===== src/rtl/bouncy_pkg.sv =====
// -----------------------------------------------------------------------------
// bouncy_pkg
// Shared definitions for the bouncing-point frame path: the scheduler FSM state
// type, frame geometry, the default SYNC byte and the frame checksum helper.
// Imported by the scheduler, the position generator and the testbench, so all
// three agree on what a frame looks like.
// -----------------------------------------------------------------------------
package bouncy_pkg;

    // Frame: SYNC, X, Y, CHK
    localparam int          FRAME_LEN         = 4;
    localparam logic [7:0]  SYNC_BYTE_DEFAULT = 8'hA5;
    localparam logic [7:0]  DROP_MAX          = 8'hFF;

    // Scheduler states, in the order they are visited for one frame.
    typedef enum logic [2:0] {
        IDLE    = 3'd0,
        STEP    = 3'd1,
        SNAP    = 3'd2,
        TX_SYNC = 3'd3,
        TX_X    = 3'd4,
        TX_Y    = 3'd5,
        TX_CHK  = 3'd6
    } state_t;

    // 8-bit XOR over the frame header and payload; x/y are raw bytes, the
    // sign is never interpreted and there are no carries.
    function automatic logic [7:0] frame_chk(input logic [7:0] sync,
                                             input logic [7:0] x,
                                             input logic [7:0] y);
        return sync ^ x ^ y;
    endfunction

endpackage


===== src/rtl/bouncy_frame_sched_tick_div.sv =====
// -----------------------------------------------------------------------------
// bouncy_tick_div
// Step-rate divider. Counts 0..TICK_DIV-1 while enable is high and raises tick
// during the last count, then wraps. With enable low the counter is held at 0,
// so the next enable always starts a full period.
//
// Ports
//   clk     in  1  system clock
//   rst_n   in  1  asynchronous active-low reset
//   enable  in  1  run the divider
//   tick    out 1  high for one cycle every TICK_DIV enabled cycles
// -----------------------------------------------------------------------------
module bouncy_tick_div #(
    parameter int TICK_DIV = 50000     // legal range >= 2
) (
    input  logic clk,
    input  logic rst_n,
    input  logic enable,
    output logic tick
);

    localparam int             CW   = $clog2(TICK_DIV);
    localparam logic [CW-1:0]  LAST = CW'(TICK_DIV - 1);

    logic [CW-1:0] count;

    // NOTE: sequential state is written with non-blocking assignments only, so
    // every flop samples the pre-edge value of every other flop.
    always_ff @(posedge clk or negedge rst_n) begin
        if (!rst_n) begin
            count <= '0;
        end else if (!enable) begin
            count <= '0;
        end else if (count == LAST) begin
            count <= '0;
        end else begin
            count <= count + 1'b1;
        end
    end

    // Gated with enable so a falling enable can never leak a final tick.
    assign tick = enable && (count == LAST);

endmodule


===== src/rtl/bouncy_frame_sched.sv =====
// -----------------------------------------------------------------------------
// bouncy_frame_sched
// Owns all step timing for the bouncing-point generator. On every divider tick
// (while idle) it pulses step_o once, snapshots the generator's new x/y, and
// streams the frame SYNC, X, Y, CHK to the UART transmitter over a valid/ready
// byte handshake. Ticks that arrive while a frame is in flight are counted in
// drop_cnt (saturating) instead of stepping the generator.
//
// Ports
//   clk       in  1  system clock, all logic on posedge
//   rst_n     in  1  asynchronous active-low reset; aborts any frame
//   enable    in  1  level; run the tick divider and start frames
//   step_o    out 1  one-cycle advance pulse to the position generator
//   x_i       in  8  generator x (two's complement), valid the cycle after step_o
//   y_i       in  8  generator y (two's complement), valid the cycle after step_o
//   tx_data   out 8  byte to UART TX, stable while tx_valid && !tx_ready
//   tx_valid  out 1  tx_data valid, registered, held until accepted
//   tx_ready  in  1  UART TX accepts on tx_valid && tx_ready
//   busy      out 1  high in every state except IDLE
//   drop_cnt  out 8  ticks lost to an in-flight frame, saturates at 255
// -----------------------------------------------------------------------------
module bouncy_frame_sched
    import bouncy_pkg::*;
#(
    parameter int         TICK_DIV  = 50000,
    parameter logic [7:0] SYNC_BYTE = SYNC_BYTE_DEFAULT
) (
    input  logic       clk,
    input  logic       rst_n,
    input  logic       enable,
    output logic       step_o,
    input  logic [7:0] x_i,
    input  logic [7:0] y_i,
    output logic [7:0] tx_data,
    output logic       tx_valid,
    input  logic       tx_ready,
    output logic       busy,
    output logic [7:0] drop_cnt
);

    state_t     state;
    logic       tick;
    logic       accept;
    logic [7:0] x_q;
    logic [7:0] y_q;
    logic [7:0] chk_q;

    bouncy_tick_div #(
        .TICK_DIV (TICK_DIV)
    ) u_tick_div (
        .clk    (clk),
        .rst_n  (rst_n),
        .enable (enable),
        .tick   (tick)
    );

    // tx_ready only decides whether the FSM moves on; it never reaches
    // tx_valid combinationally, so the UART side sees a clean registered valid.
    assign accept = tx_valid && tx_ready;

    // -------------------------------------------------------------------------
    // Frame FSM with registered outputs. Each transition loads the outputs that
    // belong to the state being entered, so step_o/tx_valid/tx_data/busy line
    // up exactly with the state register.
    // -------------------------------------------------------------------------
    always_ff @(posedge clk or negedge rst_n) begin
        if (!rst_n) begin
            state    <= IDLE;
            step_o   <= 1'b0;
            tx_valid <= 1'b0;
            tx_data  <= 8'h00;
            busy     <= 1'b0;
            x_q      <= 8'h00;
            y_q      <= 8'h00;
            chk_q    <= 8'h00;
        end else begin
            step_o <= 1'b0;
            case (state)
                IDLE: begin
                    // A tick on the cycle we return to IDLE is taken here, so
                    // back-to-back frames need no dead cycle.
                    if (tick) begin
                        state  <= STEP;
                        step_o <= 1'b1;
                        busy   <= 1'b1;
                    end
                end

                STEP: begin
                    // The generator advances on this edge; its outputs settle
                    // for the SNAP cycle.
                    state <= SNAP;
                end

                SNAP: begin
                    x_q      <= x_i;
                    y_q      <= y_i;
                    chk_q    <= frame_chk(SYNC_BYTE, x_i, y_i);
                    state    <= TX_SYNC;
                    tx_valid <= 1'b1;
                    tx_data  <= SYNC_BYTE;
                end

                TX_SYNC: begin
                    if (accept) begin
                        state   <= TX_X;
                        tx_data <= x_q;
                    end
                end

                TX_X: begin
                    if (accept) begin
                        state   <= TX_Y;
                        tx_data <= y_q;
                    end
                end

                TX_Y: begin
                    if (accept) begin
                        state   <= TX_CHK;
                        tx_data <= chk_q;
                    end
                end

                TX_CHK: begin
                    if (accept) begin
                        state    <= IDLE;
                        tx_valid <= 1'b0;
                        busy     <= 1'b0;
                    end
                end

                default: begin
                    state    <= IDLE;
                    tx_valid <= 1'b0;
                    busy     <= 1'b0;
                end
            endcase
        end
    end

    // -------------------------------------------------------------------------
    // Overrun counter: any tick that finds the FSM outside IDLE is lost.
    // -------------------------------------------------------------------------
    always_ff @(posedge clk or negedge rst_n) begin
        if (!rst_n) begin
            drop_cnt <= 8'h00;
        end else if (tick && (state != IDLE) && (drop_cnt != DROP_MAX)) begin
            drop_cnt <= drop_cnt + 8'd1;
        end
    end

endmodule

===== config.mk =====
export PLATFORM = ihp-sg13g2
export DESIGN_NAME = bouncy_frame_sched
export DESIGN_NICKNAME = d
export VERILOG_FILES = /design/src/rtl/bouncy_pkg.sv /design/src/rtl/bouncy_frame_sched_tick_div.sv /design/src/rtl/bouncy_frame_sched.sv
export SDC_FILE = /design/constraint.sdc
export NUM_CORES = 1
export LEC_CHECK = 0
export BUFFER_PORTS_ARGS = -buffer_cell sg13g2_buf_2
export CORE_MARGIN = 18
export CORE_UTILIZATION = 60
export CTS_BUF_LIST = sg13g2_buf_8
export DETAILED_ROUTE_END_ITERATION = 10
export GPL_ROUTABILITY_DRIVEN = 0
export MAX_ROUTING_LAYER = Metal4
export PLACE_DENSITY = 0.85
export SLEW_MARGIN = 25
export SYNTH_ARGS = -nofsm -noshare
export SYNTH_HDL_FRONTEND = slang
export SYNTH_SLANG_ARGS = --single-unit

===== constraint.sdc =====
create_clock -name clk -period 2.1 [get_ports clk]
set_input_delay 0.21 -clock clk [delete_from_list [all_inputs] [get_ports clk]]
set_output_delay 0.21 -clock clk [all_outputs]
set_load 0.1 [all_outputs]

==> results of run 1 <==
metal layers:
layer / global-route usage (%) / vias up / part of all wire [%]
Metal5: - / - / 0
Metal4: 0.433 / 0 / 3.3
Metal3: 10.3 / 46 / 39
Metal2: 18.9 / 876 / 57
Metal1: - / 1074 / -
cells by family (layout without fill, tap and decap cells):
logic type | count (synthesis) | after routing
and+or+nand+nor | 80 | 80
DFF | 62 | 62
AOI/OAI and AO/OA | 43 | 43
xor gates and xnor gates | 29 | 29
buffers and inverters | 24 | 93
muxes | 21 | 21
where the power goes:
| part | total, uW | internal [uW] | switching [uW] |
|---|---|---|---|
| combinational | 1130 | 437 | 698 |
| clock | 898 | 589 | 308 |
| sequential | 2220 | 2100 | 127 |
| total | 4260 | 3120 | 1130 |
layout make-up:
class,instances,area share [%]
inverters,13,1.18
multi-input cells,173,32.9
clock inverters,2,0.181
clock buffers,17,6.66
flip-flops and latches,62,50.5
repair buffers,61,8.59
worst min path at each step:
stage / from / endpoint / cells after the start
after floorplan: u_tick_div.count[0]$_DFF_PN0_ / u_tick_div.count[0]$_DFF_PN0_ / 1
after global placement: tx_data[4]$_DFFE_PN0P_ / tx_data[4]$_DFFE_PN0P_ / 2
after detailed placement: tx_data[1]$_DFFE_PN0P_ / tx_data[1]$_DFFE_PN0P_ / 2
after CTS: x_i[5] / x_q[5]$_DFFE_PN0P_ / 3
after global routing: x_i[5] / x_q[5]$_DFFE_PN0P_ / 3
final: x_i[5] / x_q[5]$_DFFE_PN0P_ / 3
cell usage after synthesis:
cell | count | area [sq um]
nor2_1 | 16 | 116
nand4_1 | 3 | 32.7
nor3_1 | 3 | 27.2
and3_1 | 1 | 12.7
a21oi_1 | 12 | 109
mux2_1 | 21 | 381
a221oi_1 | 8 | 116
o21ai_1 | 18 | 163
nor4_2 | 2 | 43.5
buf_2 | 2 | 18.1
buf_4 | 1 | 14.5
inv_1 | 13 | 70.8
buf_8 | 1 | 23.6
xnor2_1 | 20 | 290
and2_1 | 8 | 72.6
or2_1 | 2 | 18.1
a21o_1 | 5 | 63.5
nand2_1 | 17 | 123
dfrbpq_1 | 62 | 3040
nand3_1 | 9 | 81.6
nor4_1 | 1 | 10.9
buf_1 | 7 | 50.8
nor2b_1 | 4 | 36.3
nand2_2 | 1 | 10.9
nor3_2 | 1 | 16.3
xor2_1 | 9 | 131
nor2_2 | 1 | 10.9
and4_1 | 3 | 43.5
nand2b_1 | 8 | 72.6
worst register-to-register path: stages, from the launching register on:
cell and delay, ps:
dfrbpq_1 230, nand4_1 390, nor4_2 230, and4_1 290, nand4_1 170, xnor2_1 120
state kept, by name, summed over array words and instances (netlist names):
name              count
u_tick_div.count     16
chk_q                 8
drop_cnt              8
tx_data               8
x_q                   8
y_q                   8
state                 3
busy                  1
step_o                1
tx_valid              1
placed cells by master, fill, tap and decap left out, types with 2 or more instances in the layout:
| cell | n |
|---|---|
| a221oi_1 | 8 |
| and4_1 | 3 |
| nor3_1 | 3 |
| buf_1 | 20 |
| and2_1 | 8 |
| mux2_1 | 21 |
| nand2_1 | 17 |
| o21ai_1 | 18 |
| nand3_1 | 9 |
| a21oi_1 | 12 |
| a21o_1 | 5 |
| nand4_1 | 3 |
| buf_8 | 17 |
| nor4_2 | 2 |
| dfrbpq_1 | 62 |
| or2_1 | 2 |
| nand2b_1 | 8 |
| xor2_1 | 9 |
| inv_1 | 15 |
| buf_2 | 41 |
| nor2b_1 | 4 |
| nor2_1 | 16 |
| xnor2_1 | 20 |
per-stage QoR:
stage	utilization [%]	setup WS, ps
after detailed placement	66.7	557
after CTS	71.6	542
after global routing	71.6	405
final	71.6	548
after floorplan	-	777
after global placement	66.7	639
==> impl_metrics.json, run 1 <==
{
  "grt_pass1_wl_mm": 12.8,
  "drv_fanout": 1,
  "crit_chain": "nand4_1 > nor4_2 > and4_1 > nand4_1 > xnor2_1",
  "cp-endpoint": "drop_cnt[3]$_DFFE_PN0P_",
  "clk_path_buf_depth": 2,
  "drtPass1Iterations": 4,
  "hold_ws_ps": 159,
  "seq_area_frac_synth_pct": 58.4,
  "ios": 39,
  "rows": 24,
  "die-area_sq_mm": 0.0167,
  "ys_seq_elements": 62,
  "arrival_ps": 1650,
  "syn2layout_area_growth_pct": 15.8,
  "fin_cells": 328,
  "final-seq-area_sq_mm": 0.00304,
  "crit_family": "simple AND/OR/NAND/NOR gates",
  "core_sq_mm": 0.00840,
  "finalWirelength_mm": 7.98,
  "skew_ps": 9.03,
  "end_kind": "flip-flop",
  "r2r_slack_ps": 550,
  "cts_setup_buffers": 0,
  "fillerInstances": 346,
  "r2r_end": "drop_cnt[3]$_DFFE_PN0P_",
  "via_count": 1996,
  "die_w_um": 129,
  "placed_cell_area_sq_mm": 0.00561,
  "cp_slowest_cell": "nand4_1",
  "setup_tns_ps": 0,
  "cts_hold_buf": 0,
  "fin_area_sq_mm": 0.00602,
  "clk_latency_ps": 220,
  "yosysWarnings": 1,
  "grt_start_max_net_pins": 17,
  "critPathMaxStageDelay_ps": 390,
  "status": "finished, violations left",
  "critPathMaxFanout": 7,
  "slew_headroom_pct": 83.5,
  "cts_root_buf": "buf_8",
  "synthDistinctLibCells": 29,
  "layout-drive-gt1-share_pct": 19.2,
  "syn_area_sq_mm": 0.00520,
  "yosys.area_share.simple_pct": 14.0,
  "setup_violations": 0,
  "track_usage_pct": 9.92,
  "antenna_found_initial": 0,
  "antenna_left": 0,
  "rsz0062_at_grt": "false",
  "wl_metal2_mm": 4.59,
  "power_uw": 4260,
  "vdd_ir_drop_max_mv": 5.93,
  "cp.depth": 5,
  "avgSynthCellArea_sq_um": 20.1,
  "maxCapViolations": 0,
  "chipHeight_um": 129,
  "grt_pass1_vias": 2082,
  "cp-startpoint": "u_tick_div.count[0]$_DFF_PN0_",
  "clk_pin_slew_ps": 30,
  "drc": 0,
  "routed_wire_length_per_instance_um": 24.3,
  "synth_comb_area_leader": "simple AND/OR/NAND/NOR gates",
  "avgViaCountPerCell": 6.09,
  "hold_viol": 0,
  "clock_sinks": 62,
  "critical_path_buf_inv_count": 0,
  "ctsResizeCount": 0,
  "multiInputGateArea_sq_mm": 0.00198,
  "globalRoute.totalOverflow": 0,
  "place_inst": 309,
  "drt_first_iter_violations": 72,
  "metal3WireLength_mm": 3.13,
  "worst_pin_slew_ps": 414,
  "reg2reg_depth": 5,
  "portBuffers": 38,
  "violations": "max-fanout violations",
  "cellLeakagePower_uw": 0.194,
  "cts_buffers": 17,
  "syn_inst": 259,
  "reg2reg_from": "u_tick_div.count[0]$_DFF_PN0_",
  "synth_fp_nets": 279,
  "period_needed_ps": 1550,
  "synth_mux_area_share_pct": 7.33,
  "finalMaxSlewViolations": 0,
  "critical_path_class": "reg2reg",
  "timing.final.crit_share_pct": 73.9,
  "power_density_mw_per_mm2": 707,
  "synth_xor_area_share_pct": 8.10,
  "synth_compound_area_share_pct": 8.69,
  "tapCellCount": 0,
  "hp-class": "in2reg",
  "wl_metal4_um": 263,
  "dp_hpwl_mm": 5.85,
  "cts_tree": "done",
  "final_nets": 348,
  "timing.fmax_mhz": 644,
  "start_kind": "flip-flop",
  "antenna_cells": 0,
  "cpMostUsedCell": "nand4_1",
  "required_ps": 2200,
  "htreeDepth": 4,
  "start_util_pct": 61.9
}
Note: power is estimated with default switching activity, not from simulation.
==> run 2: changes to the inputs <==
- CORE_UTILIZATION: 60 -> 58
- PLACE_DENSITY: 0.85 -> 0.83
- clock period: 2.1 -> 1.6 ns (I/O delays scaled with it)
==> impl_metrics.json, run 2 (synthesis gave the netlist of run 1 again) <==
{
  "maxCapViolations": 0,
  "regMostFlops": "u_tick_div.count",
  "finalWirelength_mm": 7.74,
  "layout-drive-gt1-share_pct": 19.3,
  "final_nets": 352,
  "globalRoute.totalOverflow": 0,
  "grt_pass1_wl_mm": 12.8,
  "dp_slack_ps": 301,
  "grt_pass1_vias": 2162,
  "timing.final.crit_share_pct": 79.7,
  "layout_commonest_cell": "dfrbpq_1",
  "setup_violations": 0,
  "rows": 24,
  "critPathMaxStageDelay_ps": 240,
  "cellLeakagePower_uw": 0.198,
  "postLayoutSetupSlackWorst_ps": 325,
  "worst_pin_slew_ps": 400,
  "antenna_found_initial": 0,
  "fillerInstances": 363,
  "dp_hpwl_mm": 5.88,
  "metal3WireLength_mm": 3.10,
  "antenna_left": 0,
  "crit_chain": "buf_1 > buf_1 > buf_1 > mux2_1 > a221oi_1 > a21oi_1",
  "core_sq_mm": 0.00853,
  "power_density_mw_per_mm2": 931,
  "drv_fanout": 1,
  "critPathMaxFanout": 7,
  "arrival_ps": 1380,
  "cts_buffers": 17,
  "grt_start_max_net_pins": 17,
  "ctsResizeCount": 0,
  "track_usage_pct": 9.37,
  "wl_metal2_mm": 4.39,
  "period_needed_ps": 1280,
  "avgViaCountPerCell": 5.95,
  "cts_hold_buf": 0,
  "clk_latency_ps": 220,
  "finalMaxSlewViolations": 0,
  "setup_tns_ps": 0,
  "topRoutingLayerUsed": "Metal4",
  "syn2layout_area_growth_pct": 16.6,
  "antenna_cells": 0,
  "cpMostUsedCell": "buf_1",
  "largest_reg_flops": 16,
  "status": "finished, violations left",
  "tapCellCount": 0,
  "die-area_sq_mm": 0.0171,
  "via_count": 1976,
  "timing.fmax_mhz": 784,
  "wl_metal4_um": 254,
  "drc": 0,
  "routed_wire_length_per_instance_um": 23.3,
  "cts_tree": "done",
  "hp-class": "in2reg",
  "start_kind": "flip-flop",
  "die_w_um": 131,
  "ios": 39,
  "portBuffers": 38,
  "drt_first_iter_violations": 144,
  "end_kind": "flip-flop",
  "mostFrequentLayoutCells": "dfrbpq_1 (62), buf_2 (40), buf_1 (23)",
  "clock_sinks": 62,
  "start_util_pct": 60.9,
  "required_ps": 1700,
  "critical_path_class": "reg2reg",
  "clk_pin_slew_ps": 30,
  "rsz0062_at_grt": "false",
  "cts_root_buf": "buf_8",
  "htreeDepth": 4,
  "drtPass1Iterations": 4,
  "skew_ps": 3.36,
  "slew_headroom_pct": 84.1,
  "chipHeight_um": 131,
  "violations": "max-fanout violations",
  "cp_slowest_cell": "dfrbpq_1",
  "cts_setup_buffers": 0,
  "hold_viol": 0,
  "vdd_ir_drop_max_mv": 8.91,
  "clk_path_buf_depth": 2
}
run 2: metrics by stage:
| stage | cell area (sq um) | util [%] | power [uW] | instances | hold slack [ps] |
|---|---|---|---|---|---|
| global placement | 5650 | 66.2 | 4410 | 313 | 282 |
| floorplan | 5200 | - | 4060 | 259 | 256 |
| detailed placement | 5650 | 66.2 | 4470 | 313 | 286 |
| global route | 6060 | 71.0 | 5900 | 332 | 99.8 |
| finish | 6060 | 71.0 | 5640 | 332 | 111 |
| CTS | 6060 | 71.0 | 5660 | 332 | 101 |
run 2: worst paths after layout:
kind	end	slack [ps]	from	cells past startpoint
setup / recovery	tx_data[3]$_DFFE_PN0P_	320	state[0]$_DFFE_PN0P_	6
hold / removal	x_q[7]$_DFFE_PN0P_	110	x_i[7]	3
setup reg to reg	tx_data[3]$_DFFE_PN0P_	320	state[0]$_DFFE_PN0P_	6
hold reg to reg	tx_data[4]$_DFFE_PN0P_	290	tx_data[4]$_DFFE_PN0P_	2
max in group asynchronous	drop_cnt[3]$_DFFE_PN0P_	920	rst_n	3
min in group asynchronous	x_q[1]$_DFFE_PN0P_	140	rst_n	1
run 2: metal layers:
layer / up-vias / track usage, %
Metal5: - / -
Metal4: 0 / 0.575
Metal3: 39 / 9.45
Metal2: 851 / 18.1
Metal1: 1086 / -
run 2: final cells by class:
class                           instances  area, sq um  area share, %
Sequential cell                        62         3040           50.1
Multi-Input combinational cell        173         1980           32.7
Clock inverter                          2         10.9          0.180
Timing Repair Buffer                   65          559           9.22
Inverter                               13         70.8           1.17
Clock buffer                           17          401           6.61
run 2: worst max-delay path: cells and delay by family (launching register included):
kind	cells	cell delay (ps)
flip-flops	1	240
buffers and inverters	3	510
multiplexers	1	190
AO/OA/AOI/OAI	2	210
run 2: power breakdown:
| part | internal [uW] | switching [uW] |
|---|---|---|
| Sequential | 2750 | 183 |
| Combinational | 608 | 914 |
| Clock | 773 | 412 |
==> run 3: changes to the inputs <==
- clock period: 1.6 -> 1.2 ns (I/O delays scaled with it)
==> impl_metrics.json, run 3 (synthesis gave the netlist of run 1 again) <==
{
  "largest_reg_flops": 16,
  "htreeDepth": 4,
  "hp-class": "in2reg",
  "slew_headroom_pct": 90.9,
  "timing.final.crit_share_pct": 96.6,
  "final_nets": 372,
  "violations": "max-fanout violations",
  "drtPass1Iterations": 4,
  "switching_share_pct": 27.4,
  "antenna_cells": 0,
  "finalMaxSlewViolations": 0,
  "hold_ws_ps": 72.8,
  "clk_latency_ps": 220,
  "final_core_util_pct": 74.2,
  "metal3WireLength_mm": 3.49,
  "power_density_mw_per_mm2": 1210,
  "maxCapViolations": 0,
  "rsz0062_at_grt": "true",
  "mostFrequentLayoutCells": "dfrbpq_1 (52), buf_2 (47), buf_1 (37)",
  "fin_area_sq_mm": 0.00633,
  "required_ps": 1300,
  "chipHeight_um": 131,
  "cellLeakagePower_uw": 0.189,
  "timing.fmax_mhz": 863,
  "end_kind": "flip-flop",
  "grt_pass1_wl_mm": 14.0,
  "cts_buffers": 17,
  "start_util_pct": 60.9,
  "critPathMaxFanout": 3,
  "p_int_uw": 5570,
  "drt_first_iter_violations": 115,
  "rows": 24,
  "globalRoute.totalOverflow": 0,
  "via_count": 2114,
  "arrival_ps": 1260,
  "core_sq_mm": 0.00853,
  "grt_start_max_net_pins": 17,
  "dp_hpwl_mm": 6.23,
  "switchingPower_uw": 2100,
  "status": "finished, violations left",
  "wl_metal2_mm": 4.98,
  "clk_path_buf_depth": 2,
  "track_usage_pct": 10.3,
  "tapCellCount": 0,
  "placed_cell_area_sq_mm": 0.00580,
  "portBuffers": 38,
  "pwr-share-clk_pct": 21.9,
  "syn2layout_area_growth_pct": 21.8,
  "layout_commonest_cell": "dfrbpq_1",
  "cts_tree": "done",
  "avgViaCountPerCell": 5.79,
  "skew_ps": 5.05,
  "finalWirelength_mm": 8.64,
  "drc": 0,
  "critical_path_class": "reg2reg",
  "routed_wire_length_per_instance_um": 23.7,
  "cts_hold_buf": 0,
  "drv_fanout": 1,
  "fillerInstances": 330,
  "antenna_left": 0,
  "hold_viol": 0,
  "wl_metal4_um": 178,
  "layout-drive-gt1-share_pct": 22.7,
  "antenna_found_initial": 0,
  "cts_root_buf": "buf_8",
  "p_seq_share_pct": 51.0,
  "clk_pin_slew_ps": 30,
  "grt_pass1_vias": 2215,
  "period_needed_ps": 1160,
  "setup_violations": 0,
  "clock_sinks": 62,
  "die-area_sq_mm": 0.0171,
  "vdd_ir_drop_max_mv": 7.13,
  "ios": 39,
  "regMostFlops": "u_tick_div.count",
  "setup_tns_ps": 0,
  "die_w_um": 131,
  "comb_power_share_pct": 27.1,
  "worst_pin_slew_ps": 228,
  "start_kind": "flip-flop"
}
## run 3: layout make-up
| type | count | area (sq um) | area share (%) |
|---|---|---|---|
| Multi-Input combinational cell | 173 | 2000 | 31.6 |
| Timing Repair Buffer | 85 | 719 | 11.3 |
| Clock buffer | 17 | 401 | 6.33 |
| Inverter | 13 | 70.8 | 1.12 |
| Sequential cell | 62 | 3060 | 48.3 |
| Clock inverter | 15 | 81.6 | 1.29 |
## run 3: path summary, 6_finish.rpt
check | start | end | slack (ps) | cells past startpoint
min in group asynchronous | rst_n | u_tick_div.count[6]$_DFF_PN0_ | 160 | 1
min | x_i[5] | x_q[5]$_DFFE_PN0P_ | 70 | 3
max in group asynchronous | rst_n | drop_cnt[4]$_DFFE_PN0P_ | 640 | 3
max reg2reg | u_tick_div.count[1]$_DFF_PN0_ | drop_cnt[6]$_DFFE_PN0P_ | 40 | 6
max | u_tick_div.count[1]$_DFF_PN0_ | drop_cnt[6]$_DFFE_PN0P_ | 40 | 6
min reg2reg | drop_cnt[3]$_DFFE_PN0P_ | drop_cnt[3]$_DFFE_PN0P_ | 290 | 1
## run 3: repair_timing
action,in CTS,in global routing
resized for setup,2,5
pin swaps,1,10
hold endpoints to repair,0,0
endpoints found under the setup margin,4,16
setup buffers,1,2
## run 3: worst max-delay path, stage by stage, from the launching register on
cell	delay, ps
dfrbpq_1	190
nand4_1	170
nor4_2	160
nand3_1	120
buf_2	120
nor3_2	110
mux2_1	180
## run 3: stage by stage
step | setup slack (ps) | total power [uW] | std cells
after floorplan | -23.8 | 5420 | 259
after global placement | 39.7 | 5910 | 330
after detailed placement | 7.12 | 5970 | 330
after CTS | 5.64 | 7690 | 363
after global routing | -49.9 | 8010 | 365
final | 41.3 | 7670 | 365
## run 3: layer usage
layer / GRT usage [%] / share of wire (%) / up-vias
Metal1: - / - / 1143
Metal2: 19.9 / 58 / 927
Metal3: 10.7 / 40 / 44
Metal4: 0 / 2.1 / 0
Metal5: - / 0 / -
## run 3: power by group through the flow
stage / sequential (uW) / combinational [uW] / clock, uW
4_1_cts: 3910 / 2080 / 1700
6_report: 3910 / 2080 / 1680
3_5_place_dp: 3930 / 2040 / 0
2_1_floorplan: 4340 / 1070 / 0
3_3_place_gp: 3920 / 1990 / 0
5_1_grt: 3960 / 2260 / 1790
